### config.mk
export PLATFORM = ihp-sg13g2
export DESIGN_NAME = fp_pair_serializer
export DESIGN_NICKNAME = d
export VERILOG_FILES = /design/src/rtl/fp_pair_serializer.sv
export SDC_FILE = /design/constraint.sdc
export NUM_CORES = 1
export LEC_CHECK = 0
export BUFFER_PORTS_ARGS = -buffer_cell sg13g2_buf_2
export CORE_ASPECT_RATIO = 2
export CORE_UTILIZATION = 53
export DETAILED_ROUTE_END_ITERATION = 8
export GPL_TIMING_DRIVEN = 0
export PLACE_DENSITY = 0.76
export SYNTH_ARGS = -nofsm -noshare
export SYNTH_HDL_FRONTEND = slang
export SYNTH_SLANG_ARGS = --single-unit
### constraint.sdc
create_clock -name CLK -period 1 [get_ports CLK]
set_clock_uncertainty 0.05 [all_clocks]
set_input_delay 0.05 -clock CLK [delete_from_list [all_inputs] [get_ports CLK]]
set_output_delay 0.05 -clock CLK [all_outputs]
set_load 0.02 [all_outputs]
### src/rtl/fp_pair_serializer.sv
// Buffers floating-point operand pairs and sends each one out as two operands, A then B,
// over a valid/ready stream. All outputs come from registered state through a 2:1 mux.
module fp_pair_serializer #(
    parameter int DEPTH = 4,
    parameter int MW    = 24,
    parameter int EW    = 8
) (
    input  logic                     CLK,
    input  logic                     RSTN,
    input  logic                     IN_VALID,
    output logic                     IN_READY,
    input  logic [MW-1:0]            A1,
    input  logic [MW-1:0]            B1,
    input  logic [EW-1:0]            AE1,
    input  logic [EW-1:0]            BE1,
    input  logic                     AS1,
    input  logic                     BS1,
    output logic                     OUT_VALID,
    input  logic                     OUT_READY,
    output logic [MW-1:0]            OM,
    output logic [EW-1:0]            OE,
    output logic                     OS,
    output logic                     OSEL,
    output logic [$clog2(DEPTH):0]   LEVEL
);

    localparam int AW = $clog2(DEPTH);
    localparam int CW = AW + 1;

    typedef struct packed {
        logic [MW-1:0] am;
        logic [EW-1:0] ae;
        logic          a_s;
        logic [MW-1:0] bm;
        logic [EW-1:0] be;
        logic          b_s;
    } pair_t;

    typedef enum logic {
        PH_A = 1'b0,
        PH_B = 1'b1
    } phase_t;

    pair_t          mem [DEPTH];
    logic [AW-1:0]  wp;
    logic [AW-1:0]  rp;
    logic [CW-1:0]  cnt;
    phase_t         ph;
    phase_t         ph_next;
    pair_t          head;
    logic           push;
    logic           xfer;
    logic           pop;

    // Full blocks input even when a pop happens in the same cycle.
    assign IN_READY  = (cnt != CW'(DEPTH));
    assign OUT_VALID = (cnt != '0);
    assign push      = IN_VALID && IN_READY;
    assign xfer      = OUT_VALID && OUT_READY;
    assign pop       = xfer && (ph == PH_B);
    assign LEVEL     = cnt;

    always_comb begin
        ph_next = ph;
        if (xfer) begin
            ph_next = (ph == PH_A) ? PH_B : PH_A;
        end
    end

    always_ff @(posedge CLK or negedge RSTN) begin
        if (!RSTN) begin
            ph  <= PH_A;
            wp  <= '0;
            rp  <= '0;
            cnt <= '0;
        end else begin
            ph <= ph_next;
            if (push) begin
                wp <= wp + AW'(1);
            end
            if (pop) begin
                rp <= rp + AW'(1);
            end
            unique case ({push, pop})
                2'b10:   cnt <= cnt + CW'(1);
                2'b01:   cnt <= cnt - CW'(1);
                default: cnt <= cnt;
            endcase
        end
    end

    // While non-empty and not full, wp never equals rp, so a push cannot touch the head.
    always_ff @(posedge CLK or negedge RSTN) begin
        if (!RSTN) begin
            for (int i = 0; i < DEPTH; i++) begin
                mem[i] <= '0;
            end
        end else if (push) begin
            mem[wp] <= '{am: A1, ae: AE1, a_s: AS1, bm: B1, be: BE1, b_s: BS1};
        end
    end

    assign head = mem[rp];

    always_comb begin
        OM   = head.am;
        OE   = head.ae;
        OS   = head.a_s;
        OSEL = 1'b0;
        if (ph == PH_B) begin
            OM   = head.bm;
            OE   = head.be;
            OS   = head.b_s;
            OSEL = 1'b1;
        end
    end

endmodule

After elaboration in Yosys (flattened, before gate mapping)
Index checks and enable logic that the tools add are counted.

Multiplexer cells: 12. Equality and inequality tests: 3. Bitwise gates (word level): 2. Add/sub/neg operators: 4. Shift-type cells: 0. Div/mod/pow operators: 0. Multipliers: 0. Reductions and logical operators: 6. Order comparisons: 3.

Operators with widths (number): $bwmux W264 (1); $mux W66 (3); $bmux W66 S2 (1); $demux W66 S2 (1); $mux W24 (1); $mux W8 (1); $ge A3 B3 Y1 const B (2); $not A2 Y3 (2); $pmux W3 S2 (1); $add A2 B1 Y2 const B (2); $logic_and A1 B1 Y1 (4); $add A3 B1 Y3 const B (1); $lt A3 B1 Y1 const B (1); $mux W1 (3); $ne A3 B3 Y1 const B (1); $reduce_bool A3 Y1 (1); $sub A3 B1 Y3 const B (1); $eq A2 B1 Y1 const B (1); $eq A2 B2 Y1 const B (1); $reduce_bool A2 Y1 (1).

Output and inout bits: 39. Word-level logic and storage cells: 58. Memory bits (read-only): 0. Memories kept: 0. Flip-flop bits (word level): 272. Bits in writable memories: 0. Input port bits: 70. Bits in latches: 0.

Depth between registers and ports, before layout
Gate-level depths: netlist of run 1.

Word-level depth: 6. Mapped depth: 8. Gate-level depth less buffers: 4.

Worst setup path after synthesis of run 1
Ideal clock, no wire load.

Path type: flip-flop to flip-flop. From: register cnt[0] (netlist: LEVEL[0]). To: register mem[22] (netlist name). Slack: -230 ps. Arrival: 1058 ps. Period minus slack after synthesis: 1230 ps. Setup time: 122 ps. Data required time: 828 ps. Buffers on the path: 4. Cell stages (with the launch flop): 9. Path through: dfrbpq_1 buf_16 nor2_2 nand2_2 and4_1 buf_8 buf_16 buf_16 mux2_1.

Cells in the longest elaborated chain, start to end: 2.

Ends and longest elaborated chain: from (decl) (line 47) `logic [CW-1:0] cnt;`; from (signal assigned) (line 85) `2'b10: cnt <= cnt + CW'(1);`; from (signal assigned) (line 86) `2'b01: cnt <= cnt - CW'(1);`; from (signal assigned) (line 87) `default: cnt <= cnt;`; $ne A3 B3 Y1 (line 56) `assign IN_READY = (cnt != CW'(DEPTH));`; via IN_READY (line 11) `output logic IN_READY,`; $logic_and A1 B1 Y1 (line 58) `assign push = IN_VALID && IN_READY;`; to (signal, indexed assignment) (line 99) `mem[wp] <= '{am: A1, ae: AE1, a_s: AS1, bm: B1, be: BE1, b_s: BS1};`; to (decl) (line 44) `pair_t mem [DEPTH];`.

The timed path passes the listed nets, and every way through them passes these cells. A chain may end at the register's enable or synchronous reset.

Worst setup path in the final report of run 1
From: register ph. To: output OM[2].

Cells in the longest elaborated chain, start to end: 1.

Ends and longest elaborated chain: from (decl) (line 48) `phase_t ph;`; from (signal assigned) (line 77) `ph <= ph_next;`; $mux W24 (line 110) `if (ph == PH_B) begin`; to (decl) (line 20) `output logic [MW-1:0] OM,`.

Every way passes these cells.

==> out/qor.yml, run 1 <==
setup_path:
  required_ns: 0.90
  cp.arrival_ns: 1.33
  critPathCaptureType: "output pin"
  crit_fanout: 8
  startpoint_type: "register"
  worstSetupPathType: "register to output pin"
route:
  drc_errors: 0
  drt-total-wl_um: 54100
  drt_iter0_drc: 633
  wire_per_inst_um: 48.1
  viasPerCell: 7.45
  vias: 8385
  first_pass_iters: 4
  detail-route-antenna-nets: 0
sta:
  fin_setup_tns_ns: -87.10
  hold_ws_ns: 0.105
  tightest_slew_ns: 0.275
  period_needed_ns: 1.43
  slew-limit-headroom_pct: 89.0
  drv_fanout: 0
  fin_crit_sh_pct: 143
  fmax_ghz: 0.698
  setup_viol: 301
  timing_hold_violations_final: 0
  rsz0062_at_grt: "yes"
  fin_ws_ns: -0.433
  slew_viol_final: 0
layout:
  syn_to_final_growth_pct: 39.8
  finish.utilization_pct: 75.1
  nNetsFinal: 1191
  insertedDiodeCount: 0
  drive_above_1_share_pct: 31.9
  final_cells: 1125
clocking:
  cts_root_buf: "buf_16"
  clkTransAtPathRegs_ns: 0.03
  cts_buffers: 43
  clock-sinks: 272
  cts_htree_levels: 3
  clk_latency_ns: 0.26
  cts_tree: "built"
  cts_buffer_depth: 3
synth:
  synth_top_area_cell: "dfrbpq_1"
  syn_avg_cell_area_sq_um: 31.3
  seq_area_frac_synth_pct: 58.0
  netlist_top_cells_area: "dfrbpq_1, mux2_1, mux4_1"
  synth_seq_cells: 272
  synthCells: 733
  synth_nets: 803
  synth_top_area_share_pct: 58.0
  synth_commonest_cells: "mux2_1, dfrbpq_1, mux4_1, buf_8, buf_16"
  synth.most_common_cell: "mux2_1"
  synth_cell_types: 28
  synthFlopType: "dfrbpq_1"
  netlist_area_sq_um: 23000
  ys_warn_count: 1
floorplan:
  die_y_um: 329
  coreArea_sq_um: 42800
  initial_core_util_pct: 53.7
  n_tap_cell: 0
  ios: 109
  die_area_sq_um: 60000
  rows: 77
  die_w_um: 182
outcome:
  status: "finished, violations left"
  violations: "setup timing"
placed_design:
  gp_congestion: 0.499
  placedCellCount: 935
  portBuffers: 107
  place_hpwl_um: 33400
power:
  max-vdd-ir-drop_mv: 23.2
  power_density_nw_per_um2: 1810
  power.leakage_nw: 1110
  power_mw: 58.1
global_route:
  antenna_found_initial: 0
  grt-ovfl-total: 0
  first_global_vias: 8625
  grt_max_degree: 9
  grt_pass1_wl_um: 73100
  track_usage_pct: 11.1
min_path:
  hold_class: "input port to register"
job:
  max_cap_violations: 0
==> layer usage <==
layer / routed length [um] / vias to the layer above / GRT usage [%]
Metal5: 2 / - / 0
Metal4: 2750 / 2 / 0.396
Metal3: 19900 / 286 / 14.8
Metal2: 31500 / 4266 / 31.1
Metal1: - / 3831 / -
==> worst max-delay path, stage by stage, from the launching register on <==
cell	delay (ns)
dfrbpq_2	0.19
buf_8	0.09
buf_1	0.10
buf_8	0.10
buf_16	0.09
mux4_1	0.25
mux2_1	0.16
buf_8	0.09
==> layout make-up <==
cell class | count | area, sq um
clock buffer | 49 | 2220
multi-input combinational | 402 | 8360
inverter | 3 | 16.3
fill | 1334 | 10600
sequential | 272 | 13300
buffer | 34 | 1100
timing repair buffer | 365 | 7060
==> sequential cells by signal (all words and copies together), names as in the netlist <==
signal / cells
rp: 2
ph: 1
mem: 264
LEVEL: 3
wp: 2
==> final timing paths <==
| path | start | endpoint | slack, ns | depth (start not counted) |
|---|---|---|---|---|
| worst min-delay path | IN_VALID | wp[0] | 0.11 | 4 |
| max in group asynchronous | RSTN | mem[118] | 0.05 | 6 |
| worst max register to register | wp[0] | mem[117] | -0.43 | 10 |
| worst max-delay path | ph | OM[2] | -0.43 | 7 |
| worst min register to register | wp[0] | wp[0] | 0.26 | 1 |
| min in group asynchronous | RSTN | mem[34] | 0.28 | 3 |
==> per-stage QoR <==
stage	setup slack, ns	instance area (sq um)
finish	-0.433	32100
global route	-0.520	32100
CTS	-0.436	31100
detailed placement	-0.998	24800
global placement	-2.64	24100
floorplan	-0.153	23100
==> placed cells by master, fill, tap and decap left out, types with 2 or more instances in the layout <==
cell type | synthesis | routed
dfrbpq_2 | 0 | 7
dfrbpq_1 | 272 | 265
xnor2_1 | 5 | 5
mux2_1 | 285 | 281
and2_1 | 4 | 2
buf_2 | 10 | 125
inv_1 | 3 | 3
buf_8 | 20 | 54
buf_16 | 13 | 141
a21oi_1 | 4 | 3
dlygate4sd3_1 | 0 | 67
buf_4 | 5 | 6
nand2_1 | 5 | 3
mux2_2 | 12 | 16
mux4_1 | 66 | 66
nand2_2 | 1 | 3
and2_2 | 0 | 2
and4_1 | 3 | 2
buf_1 | 8 | 55
nor3_1 | 2 | 2
nand3_1 | 2 | 2
o21ai_1 | 4 | 4
==> power breakdown <==
group	switching [mW]	internal (mW)	total, mW
Sequential	2.25	22.3	24.6
Clock	3.48	7.12	10.6
Combinational	8.00	14.9	22.9
Total	13.7	44.3	58.1
==> cells by family after synthesis <==
kind of cell	after synthesis	synth area share, %
xor gates and xnor gates	6	0.379
and+or+nand+nor	24	1.03
AOI/OAI and AO/OA	9	0.379
buffers and inverters	59	5.66
muxes	363	34.5
DFF	272	58.0
==> repair_timing <==
item,4_1_cts,5_1_grt
pin swaps,7,9
endpoints found under the setup margin,366,361
endpoints found under the hold margin,265,0
setup buffers,51,55
hold buffers,67,0
resized for setup,282,95
(Power assumes the default switching activity.)
==> run 2: changes to the inputs <==
RECOVER_POWER = 50   (was unset)
==> run 2 against run 1 <==
Net effect:
- the flow still finishes with violations (setup timing)
- clock power is essentially flat
- routed wire length is essentially flat
- sequential cell count is the same
- count of clock-buffer cells in the layout is the same
- core utilization is essentially flat
- sequential share of layout area is essentially flat
- via count shrank 1.2%
- critical path type unchanged
- largest cell class unchanged
==> out/qor.yml, run 2 (same netlist as run 1, synthesis figures left out) <==
sta:
  drv_fanout: 0  # unchanged
  slew_viol_final: 0  # unchanged
  fmax_ghz: 0.700  # was 0.698 GHz
  setup_viol: 349  # was 301
  slew-limit-headroom_pct: 89.1  # was 89.0%
  timing_hold_violations_final: 0  # unchanged
  tightest_slew_ns: 0.274  # was 0.275 ns
  rsz0062_at_grt: "yes"  # unchanged
  fin_crit_sh_pct: 143  # about the same
  fin_ws_ns: -0.429  # was -0.433 ns
  fin_setup_tns_ns: -87.85  # was -87.10 ns
  period_needed_ns: 1.43  # about the same
clocking:
  clkTransAtPathRegs_ns: 0.03  # about the same
  clock-sinks: 272  # unchanged
  cts_htree_levels: 3  # unchanged
  cts_root_buf: "buf_16"  # unchanged
  cts_buffers: 43  # unchanged
  cts_buffer_depth: 3  # unchanged
  cts_tree: "built"  # unchanged
  clk_latency_ns: 0.26  # about the same
global_route:
  track_usage_pct: 11.1  # unchanged
  first_global_vias: 8625  # unchanged
  grt_pass1_wl_um: 73100  # unchanged
  grt-ovfl-total: 0  # unchanged
  grt_max_degree: 9  # unchanged
  antenna_found_initial: 0  # unchanged
floorplan:
  rows: 77  # unchanged
  n_tap_cell: 0  # unchanged
  coreArea_sq_um: 42800  # unchanged
  die_y_um: 329  # unchanged
  die_area_sq_um: 60000  # unchanged
  die_w_um: 182  # unchanged
  ios: 109  # unchanged
  initial_core_util_pct: 53.7  # unchanged
power:
  power_density_nw_per_um2: 1810  # about the same
  power.leakage_nw: 1110  # about the same
  max-vdd-ir-drop_mv: 23.1  # was 23.2 mV
route:
  detail-route-antenna-nets: 0  # unchanged
  drt_iter0_drc: 663  # was 633
  drt-total-wl_um: 54100  # about the same
  vias: 8285  # was 8385
  viasPerCell: 7.36  # was 7.45
  drc_errors: 0  # unchanged
  first_pass_iters: 4  # unchanged
  wire_per_inst_um: 48.1  # about the same
layout:
  design_area_sq_um: 32100  # about the same
  largest_register_ffs: 264  # unchanged
  fillerInstances: 1338  # was 1334
  final_common_cell: "mux2_1"  # unchanged
  layout_common_cells: "mux2_1, dfrbpq_1, buf_16"  # unchanged
  insertedDiodeCount: 0  # unchanged
  syn_to_final_growth_pct: 39.7  # was 39.8%
  top_register: "mem"  # unchanged
  nNetsFinal: 1191  # unchanged
  drive_above_1_share_pct: 31.0  # was 31.9%
setup_path:
  critPathCaptureType: "output pin"  # unchanged
  startpoint_type: "register"  # unchanged
  crit_fanout: 8  # unchanged
  required_ns: 0.90  # about the same
  worstSetupPathType: "register to output pin"  # unchanged
  cp.arrival_ns: 1.33  # about the same
placed_design:
  portBuffers: 107  # unchanged
  gp_congestion: 0.499  # unchanged
  dpl-instance-area_sq_um: 24800  # unchanged
  post-place-ws_ns: -0.998  # unchanged
  place_hpwl_um: 33400  # unchanged
outcome:
  status: "finished, violations left"  # unchanged
  violations: "setup timing"  # unchanged
job:
  max_cap_violations: 0  # unchanged
min_path:
  hold_class: "input port to register"  # unchanged
[run 2: cell types whose count changed in the layout (fill, tap and decap cells not counted)]
cell,delta
buf_1,+10
buf_2,-10
[run 2: critical path, stage by stage (launching register included)]
cell	delay, ns
dfrbpq_2	0.19
buf_8	0.09
buf_1	0.10
buf_8	0.10
buf_16	0.09
mux4_1	0.25
mux2_1	0.16
buf_8	0.09
[run 2: path summary, 6_finish.rpt]
| path | startpoint | to | slack, ns | cells past startpoint |
|---|---|---|---|---|
| setup reg to reg | wp[0] | mem[100] | -0.41 | 10 |
| min in group asynchronous | RSTN | mem[34] | 0.28 | 3 |
| hold / removal | IN_VALID | wp[0] | 0.10 | 4 |
| setup / recovery | ph | OM[2] | -0.43 | 7 |
| max in group asynchronous | RSTN | mem[118] | -0.13 | 6 |
| hold reg to reg | wp[0] | wp[0] | 0.26 | 1 |
[run 2: area by class of cell]
cell class,count,area [sq um],share of cell area (%)
sequential,272,13300,41.6
multi-input combinational,402,8360,26.1
timing repair buffer,365,7040,21.9
clock buffer,49,2220,6.93
buffer,34,1100,3.43
inverter,3,16.3,0.0509
[run 2: per-layer routing]
layer	up-vias	track usage, %	wire, um
Metal1	3833	-	-
Metal2	4201	31.1	31800
Metal3	249	14.8	19800
Metal4	2	0.396	2500
Metal5	-	0	3
[run 2: stage by stage]
stage               instances  hold WS [ns]  util (%)  power, mW
floorplan                 733        0.0970         -       36.1
detailed placement        935         0.219      58.0       41.1
CTS                      1094        0.0548      72.7       55.9
global placement          840         0.204      56.3       40.3
global route             1125        0.0726      75.0       59.8
finish                   1125         0.105      75.0       58.1
[run 2: repair_timing]
action                                  CTS  global route
resized for setup                       282            95
hold buffers                             67             0
endpoints found under the hold margin   265             0
pin swaps                                 7             9
gates cloned                              0             0
endpoints found under the setup margin  366           361
setup buffers                            51            55
[run 2: report_power, final]
| group | internal [mW] | switching (mW) | total [mW] |
|---|---|---|---|
| Sequential | 22.3 | 2.26 | 24.6 |
| Combinational | 14.9 | 7.99 | 22.9 |
| Clock | 7.12 | 3.49 | 10.6 |
| Total | 44.3 | 13.7 | 58.1 |
==> run 3: changes to the inputs <==
TNS_END_PERCENT = 30   (was unset)
==> run 3 against run 2 <==
Net effect:
- maximum frequency up 1.9%
- count of clock-buffer cells in the layout unchanged
- critical path depth unchanged
- hold slack better by 0.019 ns
- the run still ends with setup timing unresolved
- highest routed layer unchanged
- design area down 4.5%
- register-to-register slack better by 0.17 ns
- core utilization down 3.4 points
==> out/qor.yml, run 3 (same netlist as run 1, synthesis figures left out) <==
floorplan:
  die_y_um: 329  # unchanged
  n_tap_cell: 0  # unchanged
  die_w_um: 182  # unchanged
  rows: 77  # unchanged
  ios: 109  # unchanged
  coreArea_sq_um: 42800  # unchanged
  initial_core_util_pct: 53.7  # unchanged
  die_area_sq_um: 60000  # unchanged
setup_path:
  crit_fanout: 8  # unchanged
  cp.arrival_ns: 1.30  # was 1.33 ns
  critical_path.top_delay_family: "buffers and inverters"  # unchanged
  critPathCaptureType: "output pin"  # unchanged
  cp_cell_sequence: "buf_8 -> buf_1 -> buf_8 -> buf_16 -> mux4_1 -> mux2_1 -> buf_8"  # unchanged
  required_ns: 0.90  # about the same
  cpMaxStageDelayCell: "mux4_1"  # unchanged
  max_stage_delay_ns: 0.23  # was 0.25 ns
  startpoint_type: "register"  # unchanged
  worstSetupPathType: "register to output pin"  # unchanged
  crit_top_cell: "buf_8"  # unchanged
  critPathBufInv: 5  # unchanged
global_route:
  grt_max_degree: 9  # unchanged
  antenna_found_initial: 0  # unchanged
  track_usage_pct: 10.7  # was 11.1%
  first_global_vias: 8516  # was 8625
  grt-ovfl-total: 0  # unchanged
  grt_pass1_wl_um: 70800  # was 73100 um
layout:
  largest_register_ffs: 264  # unchanged
  finish.utilization_pct: 71.7  # was 75.0%
  nNetsFinal: 1156  # was 1191
  syn_to_final_growth_pct: 33.4  # was 39.7%
  layout_common_cells: "mux2_1, dfrbpq_1, buf_16"  # unchanged
  insertedDiodeCount: 0  # unchanged
  top_register: "mem"  # unchanged
  drive_above_1_share_pct: 28.6  # was 31.0%
  final_common_cell: "mux2_1"  # unchanged
clocking:
  cts_root_buf: "buf_16"  # unchanged
  cts_buffer_depth: 3  # unchanged
  clk_latency_ns: 0.26  # about the same
  clock-sinks: 272  # unchanged
  cts_htree_levels: 3  # unchanged
  cts_buffers: 43  # unchanged
  cts_tree: "built"  # unchanged
  clkTransAtPathRegs_ns: 0.02  # was 0.03 ns
sta:
  fin_ws_ns: -0.402  # was -0.429 ns
  slew_viol_final: 0  # unchanged
  hold_ws_ns: 0.123  # was 0.105 ns
  rsz0062_at_grt: "yes"  # unchanged
  fmax_ghz: 0.713  # was 0.700 GHz
  fin_setup_tns_ns: -60.34  # was -87.85 ns
  tightest_slew_ns: 0.266  # was 0.274 ns
  timing_hold_violations_final: 0  # unchanged
  fin_crit_sh_pct: 140  # was 143%
  setup_viol: 339  # was 349
  slew-limit-headroom_pct: 89.4  # was 89.1%
  period_needed_ns: 1.40  # was 1.43 ns
  drv_fanout: 0  # unchanged
outcome:
  status: "finished, violations left"  # unchanged
  violations: "setup timing"  # unchanged
route:
  drt-total-wl_um: 48500  # was 54100 um
  viasPerCell: 7.16  # was 7.36
  wire_per_inst_um: 44.5  # was 48.1 um
  drc_errors: 0  # unchanged
  detail-route-antenna-nets: 0  # unchanged
  first_pass_iters: 4  # unchanged
  drt_iter0_drc: 458  # was 663
  vias: 7807  # was 8285
job:
  max_cap_violations: 0  # unchanged
placed_design:
  place_hpwl_um: 33200  # was 33400 um
  gp_congestion: 0.520  # was 0.499
  portBuffers: 107  # unchanged
power:
  power.leakage_nw: 1140  # was 1110 nW
  max-vdd-ir-drop_mv: 17.8  # was 23.1 mV
  power_density_nw_per_um2: 1830  # was 1810 nW/um^2
min_path:
  hold_class: "input port to register"  # unchanged
==> run 3: cell count changes in the layout (fill, tap and decap cells not counted), sizes merged <==
cell  delta
buf     -35
==> run 3: through the flow <==
step	std cells	total power, mW	worst slack, ns	area [sq um]
3_3_place_gp	840	40.2	-2.70	23900
6_report	1090	56.0	-0.402	30600
4_1_cts	1080	54.8	-0.429	30400
5_1_grt	1090	57.8	-0.491	30600
2_1_floorplan	733	35.9	-0.153	23000
3_5_place_dp	932	40.9	-1.12	24600
==> run 3: worst paths after layout <==
kind | end | startpoint | slack [ns] | depth (start not counted)
max | OM[6] | ph | -0.40 | 7
min | wp[1] | IN_VALID | 0.12 | 4
max reg2reg | mem[69] | LEVEL[0] | -0.24 | 9
min reg2reg | mem[157] | mem[157] | 0.27 | 1
max in group asynchronous | mem[61] | RSTN | -0.19 | 5
min in group asynchronous | mem[38] | RSTN | 0.38 | 3
==> run 3: timing repair <==
action,in CTS,in global routing
endpoints found under the hold margin,265,0
gates resized for setup,231,51
pin swaps,7,4
hold buffers,67,0
setup endpoints to repair,336,330
setup buffers,38,16
==> run 3: worst min-delay path, stage by stage <==
cell and delay [ns]:
buf_8 0.06, buf_1 0.13, nand3_1 0.08, xnor2_1 0.07
==> run 3: layout make-up <==
type	count	area, sq um
buffer	44	1350
clock buffer	49	2220
fill	1531	12100
inverter	3	16.3
multi-input combinational	402	8360
sequential	272	13300
timing repair buffer	320	5350
==> run 3: layer usage <==
layer,wire length [um],track usage (%),vias up
Metal4,1110,0.0971,2
Metal3,19100,15.0,136
Metal1,-,-,3759
Metal2,28200,29.4,3910
Metal5,36,0,-
==> run 3: report_power, final <==
part	internal, mW	total [mW]	switching, mW
registers	22.3	24.4	2.09
clock network	7.12	10.4	3.32
logic	13.7	21.1	7.40
total	43.2	56.0	12.8
